### src/rtl/free_list.sv
// free_list: circular FIFO of free physical register tags feeding dispatch.
//
// Hands dispatch the tag at the head each cycle. Tags released by ROB commit
// are appended at the tail. On a branch mispredict the head is restored from
// the branch checkpoint, so tags allocated after the branch become free again.
// Tag 0 is bound to x0 and is never accepted into the list.
//
// Ports:
//   clk, rst    clock, asynchronous active-high reset
//   dequeue     dispatch consumes phys_reg this cycle
//   phys_reg    tag at head (combinational)
//   empty       no free tag available
//   cur_head    head pointer with wrap bit (pre-update), for checkpointing
//   flush       mispredict recovery: head <= ckpt_head
//   ckpt_head   head value to restore on flush
//   enqueue     ROB commit frees free_preg
//   free_preg   tag being freed (0 is dropped)
//   count       number of free tags (tail - head)
//
// Build option:
//   FLIST_BYPASS_EN  when the list is empty, a tag being freed this cycle is
//                    presented on phys_reg at once and may be consumed in the
//                    same cycle.
module free_list #(
    parameter int PHYS_REGS = 64,
    parameter int FL_DEPTH  = PHYS_REGS - 32,
    localparam int PHYS_BITS = $clog2(PHYS_REGS),
    localparam int FL_BITS   = $clog2(FL_DEPTH)
) (
    input  logic                 clk,
    input  logic                 rst,
    input  logic                 dequeue,
    output logic [PHYS_BITS-1:0] phys_reg,
    output logic                 empty,
    output logic [FL_BITS:0]     cur_head,
    input  logic                 flush,
    input  logic [FL_BITS:0]     ckpt_head,
    input  logic                 enqueue,
    input  logic [PHYS_BITS-1:0] free_preg,
    output logic [FL_BITS:0]     count
);

    logic [PHYS_BITS-1:0] mem_q [FL_DEPTH];
    logic [FL_BITS:0]     head_q, head_d;
    logic [FL_BITS:0]     tail_q, tail_d;
    logic                 ptr_empty, full;
    logic                 enq_ok, deq_ok, byp;

    assign ptr_empty = (head_q == tail_q);
    // Same index with differing wrap bits means the tail has lapped the head.
    assign full      = (head_q[FL_BITS] != tail_q[FL_BITS]) &&
                       (head_q[FL_BITS-1:0] == tail_q[FL_BITS-1:0]);
    assign enq_ok    = enqueue && (free_preg != '0) && !full;

`ifdef FLIST_BYPASS_EN
    // Only reachable when empty, so enq_ok is implied (an empty list is never full).
    assign byp = ptr_empty && enqueue && (free_preg != '0) && !flush;
`else
    assign byp = 1'b0;
`endif

    assign empty    = ptr_empty && !byp;
    assign phys_reg = byp ? free_preg : mem_q[head_q[FL_BITS-1:0]];
    assign cur_head = head_q;
    assign count    = tail_q - head_q;
    assign deq_ok   = dequeue && !empty && !flush;

    always_comb begin
        head_d = head_q;
        tail_d = tail_q;
        // Flush wins over dequeue; tail is owned solely by commit.
        if (flush)
            head_d = ckpt_head;
        else if (deq_ok)
            head_d = head_q + 1'b1;
        if (enq_ok)
            tail_d = tail_q + 1'b1;
    end

    always_ff @(posedge clk or posedge rst) begin
        if (rst) begin
            head_q <= '0;
            tail_q <= {1'b1, {FL_BITS{1'b0}}};
            for (int i = 0; i < FL_DEPTH; i++)
                mem_q[i] <= PHYS_BITS'(PHYS_REGS - FL_DEPTH + i);
        end else begin
            head_q <= head_d;
            tail_q <= tail_d;
            if (enq_ok)
                mem_q[tail_q[FL_BITS-1:0]] <= free_preg;
        end
    end

`ifndef SYNTHESIS
    // Commit must never free more tags than the list can hold.
    always_ff @(posedge clk) begin
        if (!rst)
            assert (!(enqueue && (free_preg != '0) && full))
                else $error("free_list: enqueue while full, tag %0d dropped", free_preg);
    end
`endif

endmodule
### config.mk
export PLATFORM = asap7
export DESIGN_NAME = free_list
export DESIGN_NICKNAME = d
export VERILOG_FILES = /design/src/rtl/free_list.sv
export SDC_FILE = /design/constraint.sdc
export NUM_CORES = 1
export LEC_CHECK = 0
export BUFFER_PORTS_ARGS = -buffer_cell BUFx2_ASAP7_75t_R
export CAP_MARGIN = 0
export CORE_MARGIN = 2.5
export CORE_UTILIZATION = 43
export CORNER = TC
export DETAILED_ROUTE_END_ITERATION = 7
export SLEW_MARGIN = 15
export SYNTH_ARGS = -nofsm -noshare
export SYNTH_HDL_FRONTEND = slang
export SYNTH_SLANG_ARGS = --single-unit
export TNS_END_PERCENT = 50
### constraint.sdc
# times in ps, capacitances in fF
create_clock -name clk -period 1050 [get_ports clk]
set_clock_uncertainty 15 [all_clocks]
set_input_delay 157.5 -clock clk [delete_from_list [all_inputs] [get_ports clk]]
set_output_delay 157.5 -clock clk [all_outputs]
set_load 1 [all_outputs]
==> results of run 1 <==
-- sequential cells by signal, summed over array words and instances (netlist names) --
| signal | cells |
|---|---|
| tail_q | 6 |
| cur_head | 6 |
| mem_q | 192 |
-- worst min-delay path: cells and delay by family, from the launching register on --
family / cells / cell delay [ps]
AO/OA/AOI/OAI: 1 / 23
buffers and inverters: 1 / 10
flip-flops: 1 / 53
-- metrics by stage --
stage	power [W]	std cells	worst slack, ps	cell area [sq um]	utilization, %
after floorplan	0.0009369	1486	391.8	182.5	-
after global placement	0.0009841	1572	439.0	182.0	46.08
after detailed placement	0.0009865	1572	433.0	182.0	46.08
after CTS	0.001199	1622	319.3	189.3	47.93
after global routing	0.001243	1624	300.2	190.1	48.15
final	0.001200	1624	321.6	190.1	48.15
-- logic make-up after synthesis --
kind of cell | Yosys count
AO/OA/AOI/OAI | 486
buffers and inverters | 308
AND/OR/NAND/NOR | 260
flip-flops | 204
XOR/XNOR | 18
adder cells (fa/ha/maj) | 6
other | 1
-- power by group --
group	switching, W	total, W	internal [W]
Combinational	0.000239	0.000523	0.000283
Sequential	0.0000724	0.000464	0.000392
Clock	0.0000864	0.000213	0.000127
-- worst max-delay path by stage --
stage	from	end	slack, ps
after floorplan	rst	mem_q[0]	392
after global placement	cur_head[1]	count[5]	439
after detailed placement	cur_head[1]	count[5]	433
after CTS	cur_head[1]	count[5]	319
after global routing	cur_head[1]	count[5]	300
final	cur_head[1]	count[5]	322
-- routing by layer --
metal	wire (microns)	part of all wire (%)
M5	87	2.1
M4	407	9.8
M6	0	0
M2	1657	40
M3	2014	48
M7	0	0
-- placed cells by master (no fill, tap or decap), types with 2 or more instances in the layout --
cell	netlist	routed
AND2x2	13	13
AND3x1	6	6
AND4x1	2	2
AND5x1	4	4
AO21x1	152	152
AO221x1	12	12
AO31x2	6	6
AOI211x1	6	6
BUFx10	0	2
BUFx2	78	45
BUFx24	0	2
BUFx4	0	3
BUFx8	0	35
DFFASRHQNx1	204	204
FAx1	2	2
INVx1	209	208
INVx3	0	2
MAJx2	4	4
NAND2x1	90	90
NAND2x2	3	3
NOR2x1	31	31
NOR2x2	11	11
OA211x2	72	72
OA21x2	225	225
OA221x2	6	6
OAI21x1	4	4
OR2x2	6	6
OR3x1	69	69
OR4x1	21	21
OR5x1	3	3
TIEHIx1	1	204
XNOR2x2	10	10
XOR2x2	7	7
-- layout make-up --
| class | count | area (sq um) | share of cell area (%) |
|---|---|---|---|
| Tap cell | 146 | 4.257 | 2.239 |
| Sequential cell | 204 | 77.33 | 40.67 |
| Inverter | 209 | 9.215 | 4.846 |
| Clock buffer | 48 | 7.159 | 3.765 |
| Multi-Input combinational cell | 770 | 79.04 | 41.57 |
| Timing Repair Buffer | 41 | 4.068 | 2.139 |
| Tie cell | 204 | 8.923 | 4.693 |
| Clock inverter | 2 | 0.1458 | 0.07668 |
==> metrics.yaml, run 1 <==
status:
  status: "finished clean"
logic_synthesis:
  synth_comb_area_leader: "compound AO/OA/AOI/OAI gates"
  synthTopCellsByCount: "OA21x2 (225), INVx1 (209), DFFASRHQNx1 (204)"
  ys_top_cells_by_area: "DFFASRHQNx1 (45%), OA21x2 (13%), AO21x1 (7.7%), INVx1 (5.3%), OA211x2 (4.8%)"
  synth_top_area_share_pct: 44.55
  ys_warn_count: 1
  yosys.area_share.xor_xnor_pct: 1.671
  synth.most_common_cell: "OA21x2"
  synth_top_area_cell: "DFFASRHQNx1"
  netlist_area_sq_um: 173.6
  synth_compound_area_share_pct: 29.43
  yosys.area_share.simple_pct: 13.89
  avgSynthCellArea_sq_um: 0.1353
  ys_seq_elements: 204
  synth_adder_area_share_pct: 0.5375
  async_flop_share_pct: 100.0
  ys_types: 37
  synth_ff_type: "DFFASRHQNx1"
  netlist_instances: 1283
  ys_seq_area_share_pct: 44.55
setup_path:
  cp_slowest_cell: "INVx1"
  crit_buf_inv: 3
  worstSetupEndpointType: "output port"
  cp_cell_sequence: "INVx1 -> FAx1 -> INVx1 -> FAx1 -> MAJx2 -> MAJx2 -> XNOR2x2 -> BUFx2"
  rr_worst_depth: 5
  slowest_delay_ps: 105
  worstPathMaxFanout: 22
  path_depth: 8
  cp_top_family: "adder cells"
  path_class: "register to output port"
  startpoint_type: "register"
  reg2reg_from: "tail_q[2]"
  cp_data_required_time_ps: 878
  arrival_ps: 556
  timing.rr.end: "mem_q[36]"
  r2r_setup_slack_ps: 533
floorplanning:
  die_area_sq_um: 629.7
  core_area_sq_um: 394.9
  die_w_microns: 25.09
  die_h_microns: 25.09
  fp-row-count: 73
  num_io_pins: 36
  start_util_pct: 43.96
run:
  drv_cap: 0
cells_and_area:
  fill_cells: 2089
  drive_above_1_share_pct: 30.85
  area_growth_pct: 9.524
  antennaDiodeCount: 0
  layout.nets: 1476
clocking:
  cts_root_buffer: "BUFx4"
  ctsResizeCount: 0
  h-tree-depth: 1
  cts_buffer_depth: 3
  clk_pin_slew_ps: 17
  clock-sinks: 204
  postCtsHoldBufs: 0
  cts_buffers: 27
  postCtsSetupBuffers: 0
  cts_tree: "done"
  clkLatencyLatePin_ps: 104
global_route:
  first_global_vias: 10720
  grt_start_max_net_pins: 178
  grt-ovfl-total: 0
  grtUsageTotal_pct: 7.613
  m2_usage_pct: 19.00
  m4_usage_pct: 1.562
  grt_util_m3_pct: 15.05
  grt.busiest_layer: "M2"
  grt_pass1_wl_microns: 6254
timing:
  setup_viol: 0
  timing_hold_violations_final: 0
  rsz0062_at_grt: "no"
  fin_crit_sh_pct: 69.37
  max_slew_margin_pct: 20.52
  finalMaxSlewViolations: 0
  hold_ws_ps: 56.67
  max_freq_ghz: 1.373
  period_needed_ps: 728.4
  worst_pin_slew_ps: 254.3
  fin_setup_tns_ps: 0
placed_design:
  placement.io_buffers: 35
  dpl.hpwl_microns: 2534
  finalWeightedCongestion: 0.5643
worst_hold_path:
  hold_path_depth: 2
  hp-class: "register to register"
  worstHoldStart: "mem_q[163]"
  min_to: "mem_q[163]"
power:
  vdd_drop_max_mv: 1.665
  power_density_mw_per_mm2: 6309
  power.leakage_nw: 121.8
route:
  via_per_inst: 7.763
  dr_total_vias: 12610
  postRouteAntennaNets: 0
  detail_route.first_pass.iterations: 4
  drcViolationCount: 0
  drt-total-wl_microns: 4167
  drt_iter0_markers: 373
  detail_route.wl_per_cell_microns: 2.566
(Power assumes the default switching activity.)
==> run 2: changes to the inputs <==
Settings changed: ABC_AREA set to 1.
Clock period 1050 ps to 690 ps, I/O delays scaled along.
==> run 2 against run 1 <==
  * Via count grew 13%
  * Clock-buffer cell count down 26
  * Worst setup slack worse by 250 ps
  * Register-to-register slack lost 360 ps
  * Die area grew 17%
  * Critical path depth is 1 higher
  * First-iteration DRC count shrank 42%
  * Synthesized area rose by 21%
  * Combinational power is 97% higher
  * Critical path type unchanged
  * Highest routed layer unchanged
==> metrics.yaml, run 2 <==
route:
  dr_total_vias: 14260
  via_per_inst: 7.727
  detail_route.wl_per_cell_microns: 2.732
  postRouteAntennaNets: 0
  drt_iter0_markers: 216
  drcViolationCount: 0
  detail_route.first_pass.iterations: 4
  drt-total-wl_microns: 5044
power:
  pwr-share-clk_pct: 15.6
  power_density_mw_per_mm2: 8428
  combPwrFrac_pct: 54.2
  p_int_w: 0.001010
  p_seq_share_pct: 30.1
  switching_share_pct: 46.65
  fin_total_pwr_w: 0.001893
  switching_power_w: 0.0008832
  vdd_drop_max_mv: 4.283
  power.leakage_nw: 137.5
clocking:
  postCtsHoldBufs: 0
  clock-sinks: 204
  cts_tree: "done"
  postCtsSetupBuffers: 0
  h-tree-depth: 1
  ctsResizeCount: 0
  cts_buffer_depth: 3
  cts_root_buffer: "BUFx8"
  clkLatencyLatePin_ps: 84
  cts_buffers: 14
  clk_pin_slew_ps: 17
logic_synthesis:
  synthTopCellsByCount: "OAI21x1 (232), NAND2x1 (229), INVx1 (221)"
  avgSynthCellArea_sq_um: 0.1379
  netlist_area_sq_um: 210.4
  ys_top_cells_by_area: "DFFASRHQNx1 (37%), NAND3x1 (14%), OAI21x1 (13%), NAND2x1 (9.5%), INVx1 (4.6%)"
  synth_ff_type: "DFFASRHQNx1"
  ys_seq_area_share_pct: 36.76
  ys_seq_elements: 204
  synth_top_area_share_pct: 36.76
  synth.most_common_cell: "OAI21x1"
  ys_warn_count: 1
  async_flop_share_pct: 100.0
  ys_types: 29
  netlist_instances: 1525
  synth_top_area_cell: "DFFASRHQNx1"
timing:
  setup_viol: 0
  max_slew_margin_pct: 21.78
  rsz0062_at_grt: "no"
  period_needed_ps: 614.7
  finalMaxSlewViolations: 0
  timing_hold_violations_final: 0
  layout_setup_ws_ps: 75.34
  fin_crit_sh_pct: 89.08
  worst_pin_slew_ps: 250.3
  fin_setup_tns_ps: 0
  max_freq_ghz: 1.627
placed_design:
  placement.io_buffers: 35
  dpl.hpwl_microns: 2816
  place_ws_ps: 169.2
  dp_cells: 1818
  finalWeightedCongestion: 0.5441
global_route:
  grt_pass1_wl_microns: 7579
  first_global_vias: 12680
  grt-ovfl-total: 0
  grtUsageTotal_pct: 8.091
  grt_start_max_net_pins: 87
setup_path:
  worstSetupEndpointType: "output port"
  timing.rr.end: "mem_q[124]"
  rr_worst_depth: 6
  reg2reg_from: "cur_head[1]"
  path_class: "register to output port"
  cp_top_family: "buffers and inverters"
  cp_data_required_time_ps: 572
  cp_cell_sequence: "INVx2 -> BUFx6f -> OA21x2 -> OA21x2 -> OAI21x1 -> AOI21x1 -> OAI21x1 -> NAND2x1 -> BUFx2"
  slowest_delay_ps: 84
  crit_buf_inv: 3
  arrival_ps: 496
  cp_slowest_cell: "INVx2"
  startpoint_type: "register"
  worstPathMaxFanout: 43
  r2r_setup_slack_ps: 170
cells_and_area:
  layout_common_cells: "OAI21x1 (232), NAND2x1 (229), INVx1 (213)"
  drive_above_1_share_pct: 13.72
  largest_reg_flops: 192
  fill_cells: 2469
  area_growth_pct: 6.793
  fin_cells: 1846
  antennaDiodeCount: 0
  top_register: "mem_q"
  layout.nets: 1695
  final_common_cell: "OAI21x1"
floorplanning:
  core_area_sq_um: 481.8
  fp-row-count: 81
  die_area_sq_um: 735.4
  num_io_pins: 36
  start_util_pct: 43.66
  die_w_microns: 27.12
  die_h_microns: 27.12
worst_hold_path:
  hp-class: "input port to async pin"
run:
  drv_cap: 0
status:
  status: "finished clean"
==> run 2: changes by cell type in the layout (fill, tap and decap cells not counted), sizes merged, moves of 72 or more <==
cell | previous run | this run
OA211 | 72 | 0
NAND3 | 0 | 187
NAND2 | 93 | 231
OAI21 | 4 | 232
OA21 | 225 | 91
AO21 | 152 | 67
==> run 2: worst max-delay path by stage <==
stage,from,end,slack (ps),depth (start not counted)
final,cur_head[0],phys_reg[0],75,9
after global routing,cur_head[0],phys_reg[0],70,9
after CTS,cur_head[1],phys_reg[3],89,8
after detailed placement,free_preg[1],mem_q[133],169,8
after global placement,free_preg[1],mem_q[136],171,8
after floorplan,rst,mem_q[0],86,1
==> run 2: cells by family after synthesis <==
family | share of synthesized area (%)
compound gates | 24.00
xor+xnor | 1.296
fa+ha+maj | 0.1941
buf+inv | 10.44
flops | 36.76
other cells | 0.02079
simple gates | 27.29
==> run 2: worst register-to-register path, stage delays in order (launching register included) <==
cell and delay (ps):
DFFASRHQNx1 126, XNOR2x2 58, NAND3x1 17, OAI21x1 95, NOR2x2 122, NAND3x1 64
NAND2x1 14
==> run 2: layer usage <==
layer	wire [microns]	vias to the layer above	track usage [%]
M1	-	5019	-
M2	1938	8414	19.45
M3	2604	769	17.50
M4	421	62	1.015
M5	80	0	0.9704
M6	0	0	0
M7	0	-	0
==> run 2: power groups by stage <==
stage / clock network, W / registers (W) / logic [W]
after floorplan: 0 / 0.000562 / 0.000907
after global placement: 0 / 0.000577 / 0.000998
after detailed placement: 0 / 0.000578 / 0.00100
after CTS: 0.000297 / 0.000571 / 0.00101
after global routing: 0.000308 / 0.000578 / 0.00108
final: 0.000296 / 0.000570 / 0.00103
==> run 2: final cells by class <==
cell class / count / area (sq um) / area share (%)
multi-input cells: 959 / 111.0 / 49.42
flip-flops and latches: 204 / 77.33 / 34.42
inverters: 221 / 9.885 / 4.400
tie cells: 204 / 8.923 / 3.972
repair buffers: 72 / 7.246 / 3.226
clock buffers: 22 / 5.380 / 2.395
well taps: 162 / 4.724 / 2.103
clock inverters: 2 / 0.1458 / 0.06490
==> run 2: per-stage QoR <==
step / cell area, sq um / hold WS [ps] / util (%)
2_1_floorplan: 219.3 / 43.46 / -
3_3_place_gp: 217.8 / 45.39 / 45.21
3_5_place_dp: 217.8 / 46.62 / 45.21
4_1_cts: 223.4 / 28.19 / 46.36
5_1_grt: 224.6 / 26.69 / 46.62
6_report: 224.6 / 26.75 / 46.62
==> run 3: changes to the inputs <==
Settings changed: CELL_PAD_IN_SITES_DETAIL_PLACEMENT set to 0, CELL_PAD_IN_SITES_GLOBAL_PLACEMENT set to 1, PLACE_DENSITY_LB_ADDON set to 0.1.
==> run 3 against run 2 <==
  * Sequential share of layout area grew 0.15 points
  * Die area unchanged
  * Non-clock buffer count down 6
  * Clock-buffer cell count increased by 2
  * Core utilization decreased by 0.21 points
  * Cell count is 0.27% lower
  * Power shrank 0.53%
  * Critical endpoint is now phys_reg[4]
  * Sequential power is essentially flat
  * Critical path type unchanged
  * Clock power up 5%
  * Combinational power about the same
  * Hold slack improved by 0.37 ps
  * Critical path depth unchanged
==> metrics.yaml, run 3 (synthesized netlist as in run 2, its figures left out) <==
clocking:
  clock-sinks: 204
  cts_root_buffer: "BUFx8"
  clk_pin_slew_ps: 19
  postCtsSetupBuffers: 0
  clkLatencyLatePin_ps: 82
  cts_buffer_depth: 3
  cts_tree: "done"
  h-tree-depth: 1
  cts_buffers: 15
  postCtsHoldBufs: 0
  ctsResizeCount: 0
setup_path:
  r2r_setup_slack_ps: 135
  rr_worst_depth: 8
  crit_top_cell: "NAND2x1"
  cp_top_family: "buffers and inverters"
  crit_buf_inv: 3
  timing.rr.end: "mem_q[78]"
  cp_slowest_cell: "DFFASRHQNx1"
  arrival_ps: 478
  reg2reg_from: "cur_head[0]"
  cp-endpoint: "phys_reg[4]"
  worstSetupEndpointType: "output port"
  path_depth: 9
  path_class: "register to output port"
  cp_data_required_time_ps: 572
  startpoint: "cur_head[0]"
  worstPathMaxFanout: 102
  cp_cell_sequence: "BUFx6f -> NOR2x1 -> BUFx3 -> AOI221x1 -> NAND2x1 -> AOI21x1 -> OAI21x1 -> NAND2x1 -> BUFx2"
  slowest_delay_ps: 68
  startpoint_type: "register"
floorplanning:
  die_area_sq_um: 735.4
  core_area_sq_um: 481.8
  die_h_microns: 27.12
  fp-row-count: 81
  num_io_pins: 36
  start_util_pct: 43.66
  die_w_microns: 27.12
global_route:
  grt_start_max_net_pins: 103
  grt-ovfl-total: 0
  grtUsageTotal_pct: 8.420
  first_global_vias: 12540
  grt_pass1_wl_microns: 7781
power:
  power.leakage_nw: 135.4
  vdd_drop_max_mv: 4.818
  power_density_mw_per_mm2: 8421
timing:
  period_needed_ps: 596.6
  finalMaxSlewViolations: 0
  worst_pin_slew_ps: 258.9
  fin_setup_tns_ps: 0
  fin_crit_sh_pct: 86.47
  timing_hold_violations_final: 0
  hold_ws_ps: 27.12
  rsz0062_at_grt: "no"
  max_freq_ghz: 1.676
  setup_viol: 0
  max_slew_margin_pct: 19.08
placed_design:
  finalWeightedCongestion: 0.5414
  dp_cells: 1816
  placement.io_buffers: 35
  dpl.hpwl_microns: 2931
  placed_cell_area_sq_um: 217.6
cells_and_area:
  top_register: "mem_q"
  largest_reg_flops: 192
  layout_common_cells: "OAI21x1 (232), NAND2x1 (229), INVx1 (213)"
  antennaDiodeCount: 0
  stdcell_area_sq_um: 223.6
  final_common_cell: "OAI21x1"
  fin_cells: 1841
  layout.nets: 1690
  area_growth_pct: 6.314
  drive_above_1_share_pct: 13.46
run:
  drv_cap: 0
route:
  postRouteAntennaNets: 0
  detail_route.wl_per_cell_microns: 2.841
  drt_iter0_markers: 193
  drt-total-wl_microns: 5230
  via_per_inst: 7.663
  detail_route.first_pass.iterations: 4
  dr_total_vias: 14110
  drcViolationCount: 0
status:
  status: "finished clean"
worst_hold_path:
  hp-class: "input port to async pin"
[run 3: power by group]
part	switching, W	internal (W)	total [W]
Combinational	0.000678	0.000323	0.00100
Clock	0.000133	0.000178	0.000312
Sequential	0.0000666	0.000504	0.000571
[run 3: cell type report]
type                       count  area (sq um)
tie                          204         8.923
multi-input combinational    959         111.0
fill                        2599         258.2
clock buffer                  24         5.934
clock inverter                 1       0.07290
timing repair buffer          66         5.730
inverter                     221         9.914
tap                          162         4.724
sequential                   204         77.33
[run 3: how the worst min path moves through the flow]
stage	slack (ps)	to	depth (start not counted)	start
4_1_cts	30	mem_q[67]	2	rst
3_5_place_dp	46	mem_q[0]	1	mem_q[0]
6_report	27	mem_q[85]	2	rst
5_1_grt	24	mem_q[85]	2	rst
2_1_floorplan	43	mem_q[0]	1	mem_q[0]
3_3_place_gp	45	mem_q[0]	1	mem_q[0]
[run 3: per-layer routing]
layer  track usage (%)  wire (microns)  vias to the layer above
M1                   -               -                     5009
M2               19.94            2091                     8435
M3               18.56            2751                      594
M4              0.8734             304                       69
M5               1.057              84                        0
M6                   0               0                        0
M7                   0               0                        -
[run 3: per-stage QoR]
stage	worst slack [ps]	power, W	utilization [%]
detailed placement	152.0	0.001581	45.17
CTS	95.31	0.001893	46.41
global route	81.86	0.001956	46.41
floorplan	85.77	0.001469	-
global placement	154.6	0.001577	45.17
finish	93.38	0.001883	46.41
